===== config.mk =====
export PLATFORM = ihp-sg13g2
export DESIGN_NAME = riscv_regfile_sb
export DESIGN_NICKNAME = d
export VERILOG_FILES = /design/src/rtl/riscv_regfile_sb.sv
export SDC_FILE = /design/constraint.sdc
export NUM_CORES = 2
export LEC_CHECK = 0
export ABC_AREA = 1
export BUFFER_PORTS_ARGS = -buffer_cell sg13g2_buf_4
export CAP_MARGIN = 30
export CORE_MARGIN = 20
export CORE_UTILIZATION = 40
export DETAILED_ROUTE_END_ITERATION = 8
export PLACE_DENSITY = 0.54
export SLEW_MARGIN = 30
export SYNTH_ARGS = -nofsm -noshare
export SYNTH_HDL_FRONTEND = slang
export SYNTH_SLANG_ARGS = --single-unit

===== constraint.sdc =====
create_clock -name clk -period 3.5 [get_ports clk]
set_input_delay 0.525 -clock clk [delete_from_list [all_inputs] [get_ports clk]]
set_output_delay 0.525 -clock clk [all_outputs]
set_load 0.05 [all_outputs]

===== src/rtl/riscv_regfile_sb.sv =====
// riscv_regfile_sb: parametrised register file with registered read ports, write bypass and busy scoreboard
module riscv_regfile_sb #(
  parameter int XLEN = 64,
  parameter int NREG = 32,
  parameter int RD_PORTS = 2,
  parameter bit ZERO_REG = 1,
  localparam int AW = $clog2(NREG)
) (
  input  logic                     clk,
  input  logic                     rst_n,
  input  logic                     rd_en,
  input  logic [RD_PORTS*AW-1:0]   rd_addr,
  output logic [RD_PORTS*XLEN-1:0] rd_data,
  output logic [RD_PORTS-1:0]      rd_busy,
  input  logic                     wr_en,
  input  logic [AW-1:0]            wr_addr,
  input  logic [XLEN-1:0]          wr_data,
  input  logic                     rsv_en,
  input  logic [AW-1:0]            rsv_addr,
  output logic [NREG-1:0]          busy_vec,
  output logic [AW:0]              busy_cnt
);
  logic [XLEN-1:0] regs [NREG];
  logic [NREG-1:0] busy_nxt;
  logic [AW:0] cnt_nxt;
  logic [RD_PORTS*XLEN-1:0] rd_data_nxt;
  logic [RD_PORTS-1:0] rd_busy_nxt;
  logic wr_ok;
  assign wr_ok = wr_en && !(ZERO_REG && wr_addr == '0);
  // reservation wins over a same-edge write: it belongs to a newer producer
  always_comb begin
    busy_nxt = '0;
    cnt_nxt = '0;
    for (int r = 0; r < NREG; r++) begin
      busy_nxt[r] = (rsv_en && rsv_addr == AW'(r) && !(ZERO_REG && r == 0)) ? 1'b1 :
                    (wr_en && wr_addr == AW'(r)) ? 1'b0 : busy_vec[r];
      cnt_nxt = cnt_nxt + (AW+1)'(busy_nxt[r]);
    end
  end
  for (genvar p = 0; p < RD_PORTS; p++) begin : g_rd
    logic [AW-1:0] a;
    logic z;
    assign a = rd_addr[p*AW +: AW];
    assign z = ZERO_REG && a == '0;
    assign rd_data_nxt[p*XLEN +: XLEN] = z ? '0 : (wr_ok && wr_addr == a) ? wr_data : regs[a];
    assign rd_busy_nxt[p] = !z && busy_nxt[a];
  end
  always_ff @(posedge clk or negedge rst_n) begin
    if (!rst_n) begin
      for (int r = 0; r < NREG; r++) regs[r] <= '0;
      rd_data <= '0;
      rd_busy <= '0;
      busy_vec <= '0;
      busy_cnt <= '0;
    end else begin
      if (wr_ok) regs[wr_addr] <= wr_data;
      if (rd_en) begin
        rd_data <= rd_data_nxt;
        rd_busy <= rd_busy_nxt;
      end
      busy_vec <= busy_nxt;
      busy_cnt <= cnt_nxt;
    end
  end
endmodule


==> reports/results.ini <==
[status]
status = finished, violations left
violations = fanout limit

[clock_tree]
h-tree-depth = 6
path_clk_slew_ps = 30
root_buffer = buf_16
clock_latency_ps = 510
cts_buffer_depth = 4
cts_buffers = 338
cts_resized = 0
tritoncts = done
clock_sinks = 2152

[sta]
max-slew-margin-rel = 0.648
drv_slew = 0
skew_ps = 17.8
setup_tns_ps = 0
finalHoldViolCount = 0
setup_ws_ps = 608
setup_violations = 0
period_needed_ps = 2890
max_freq_mhz = 346
period_share = 0.826
tightest_slew_ps = 883
grt_setup_unrepaired = no
drv_fanout = 4

[logic_synthesis]
synth_xor_area_frac = 0.00210
synth_area_leaders = dfrbpq_1, o21ai_1, nand2_1
synth_ff_type = dfrbpq_1
synth_area_per_cell_um2 = 14.3
synth_most_common_cell = o21ai_1
synth_compound_area_frac = 0.269
synth_mux_area_frac = 0.00118
synthTopCellsByCount = o21ai_1, nand2_1, dfrbpq_1
synth_comb_area_leader = compound AO/OA/AOI/OAI gates
ys_seq_elements = 2152
syn_area_mm2 = 0.215
syn-num-nets = 15094
ys_warn_count = 1
synth_cells = 15005
yosysSeqAreaShare = 0.491
synth_cell_types = 34
yosys.area.top_type_share = 0.491
synthSimpleGateAreaFrac = 0.148
synth_top_cell_by_area = dfrbpq_1

[global_route]
grt_max_degree = 17
overflow = 0
grt_pass1_vias = 116240
grt_pass1_wl_um = 1040000
antenna_found_initial = 16
track_usage = 0.155

[layout]
area_delta_synth_final_pct = 13.8
fin_util = 0.457
final_cell_area_mm2 = 0.244
final_layout_size_suffix_gt1_frac = 0.0612
nets = 16683

[hold_path]
holdPathEnd = regs[902]
min_from = wr_data[6]
min_path_cells = 3
hold_class = in2reg

[placement]
dp_slack_ps = 131
place_congestion = 0.523
dp_hpwl_um = 589000
place_area_mm2 = 0.226
portBuffers = 256

[critical_path]
cp_common_cell = nand2_2
crit_slowest_cell = xnor2_1
timing.rr.start = busy_vec[5]
cp_data_arrival_time_ps = 3280
crit_type = in2reg
slowest_delay_ps = 260
start_kind = primary input
r2r_end = busy_cnt[4]
reg2reg_depth = 21
cp_max_fo = 6
cp.required_ps = 3890
r2r_setup_slack_ps = 820
endpoint_kind = register

[detailed_routing]
drtPass1Iterations = 5
final_antenna_net_count = 0
wl_per_cell_um = 45.1
vias_per_cell = 7.39
wl_metal2_um = 332000
drtIter0Drc = 10818
route.metal3.wl_um = 358000
via_count = 123096
drc_errors = 0
drt-total-wl_um = 751000
wl_metal4_um = 57400

[floorplanning]
dieArea_mm2 = 0.597
boundaryPins = 257
rows = 193
start_util = 0.402
die_h_um = 772
dieWidth_um = 772
tap_cells = 0
coreArea_mm2 = 0.534

[pwr]
ir_drop_v = 0.0172
p_leak_uw = 19.5
cellPowerDensity_mw_per_mm2 = 320
total_power_uw = 78000

[flow_run]
maxCapViolations = 0

how the worst max path moves through the flow:
stage	endpoint	from	slack [ps]	cells past startpoint
2_1_floorplan	busy_cnt[4]	wr_addr[1]	310	34
3_3_place_gp	busy_cnt[4]	wr_addr[0]	90	25
3_5_place_dp	rd_data[41]	rd_addr[2]	130	10
4_1_cts	rd_data[41]	rd_addr[2]	800	10
5_1_grt	busy_cnt[4]	wr_addr[4]	500	26
6_report	busy_cnt[4]	wr_addr[0]	610	25
cell type report:
cell class	instances	area (um2)
Timing Repair Buffer	2890	24200
Antenna cell	5	27.2
Multi-Input combinational cell	10015	90200
Sequential cell	2152	105000
Clock buffer	389	17600
Inverter	1197	6560
Fill cell	32137	290000
kinds of logic (layout without fill, tap and decap cells):
kind of cell	after synthesis	after routing
simple gates	4045	4045
compound gates	5925	5925
other cells	0	5
flops	2152	2152
xor+xnor	31	31
mux	14	14
buf+inv	2838	4476
through the flow:
step / hold WS, ps / instances
3_3_place_gp: 277 / 16252
5_1_grt: 18.0 / 16644
3_5_place_dp: 281 / 16253
2_1_floorplan: 268 / 15005
4_1_cts: 0.852 / 16643
6_report: 209 / 16648
power by group:
group | switching (uW) | internal, uW | total (uW)
combinational | 7320 | 4020 | 11300
sequential | 2420 | 39600 | 42100
clock | 8470 | 16100 | 24600
total | 18200 | 59800 | 78000
layer usage:
| layer | GRT usage | part of all wire |
|---|---|---|
| Metal5 | 0.00156 | 0.0050 |
| Metal4 | 0.0122 | 0.076 |
| Metal3 | 0.269 | 0.48 |
| Metal2 | 0.344 | 0.44 |
registers in the layout (all words and copies together) (netlist names):
register / cells
busy_vec: 32
rd_busy: 2
busy_cnt: 6
rd_data: 128
regs: 1984
critical path, delay by kind of cell:
kind	cells	cell delay (ps)
buffers and inverters	3	220
XOR/XNOR	4	770
AO/OA/AOI/OAI	2	270
AND/OR/NAND/NOR	16	1510
repair_timing:
item	in CTS	in global routing
hold endpoints to repair	2	0
hold buffers	1	0
setup buffers	0	0
cells in the final DEF (no fill, tap or decap), drive strengths merged:
cell | synthesis | routed
buf | 1641 | 3278
a22oi | 474 | 474
antennanp | 0 | 5
dfrbpq | 2152 | 2152
nand3 | 675 | 675
nand4 | 58 | 58
a21oi | 1705 | 1705
inv | 1197 | 1197
o21ai | 3121 | 3121
nor4 | 5 | 5
nor2 | 461 | 461
a21o | 180 | 180
or2 | 1 | 1
nand3b | 24 | 24
nor3 | 54 | 54
xnor2 | 19 | 19
nand2 | 2577 | 2577
and2 | 20 | 20
xor2 | 12 | 12
a221oi | 445 | 445
and3 | 19 | 19
nor2b | 15 | 15
mux2 | 14 | 14
nand2b | 136 | 136
dlygate4sd3 | 0 | 1
Note: power is estimated with default switching activity, not from simulation.
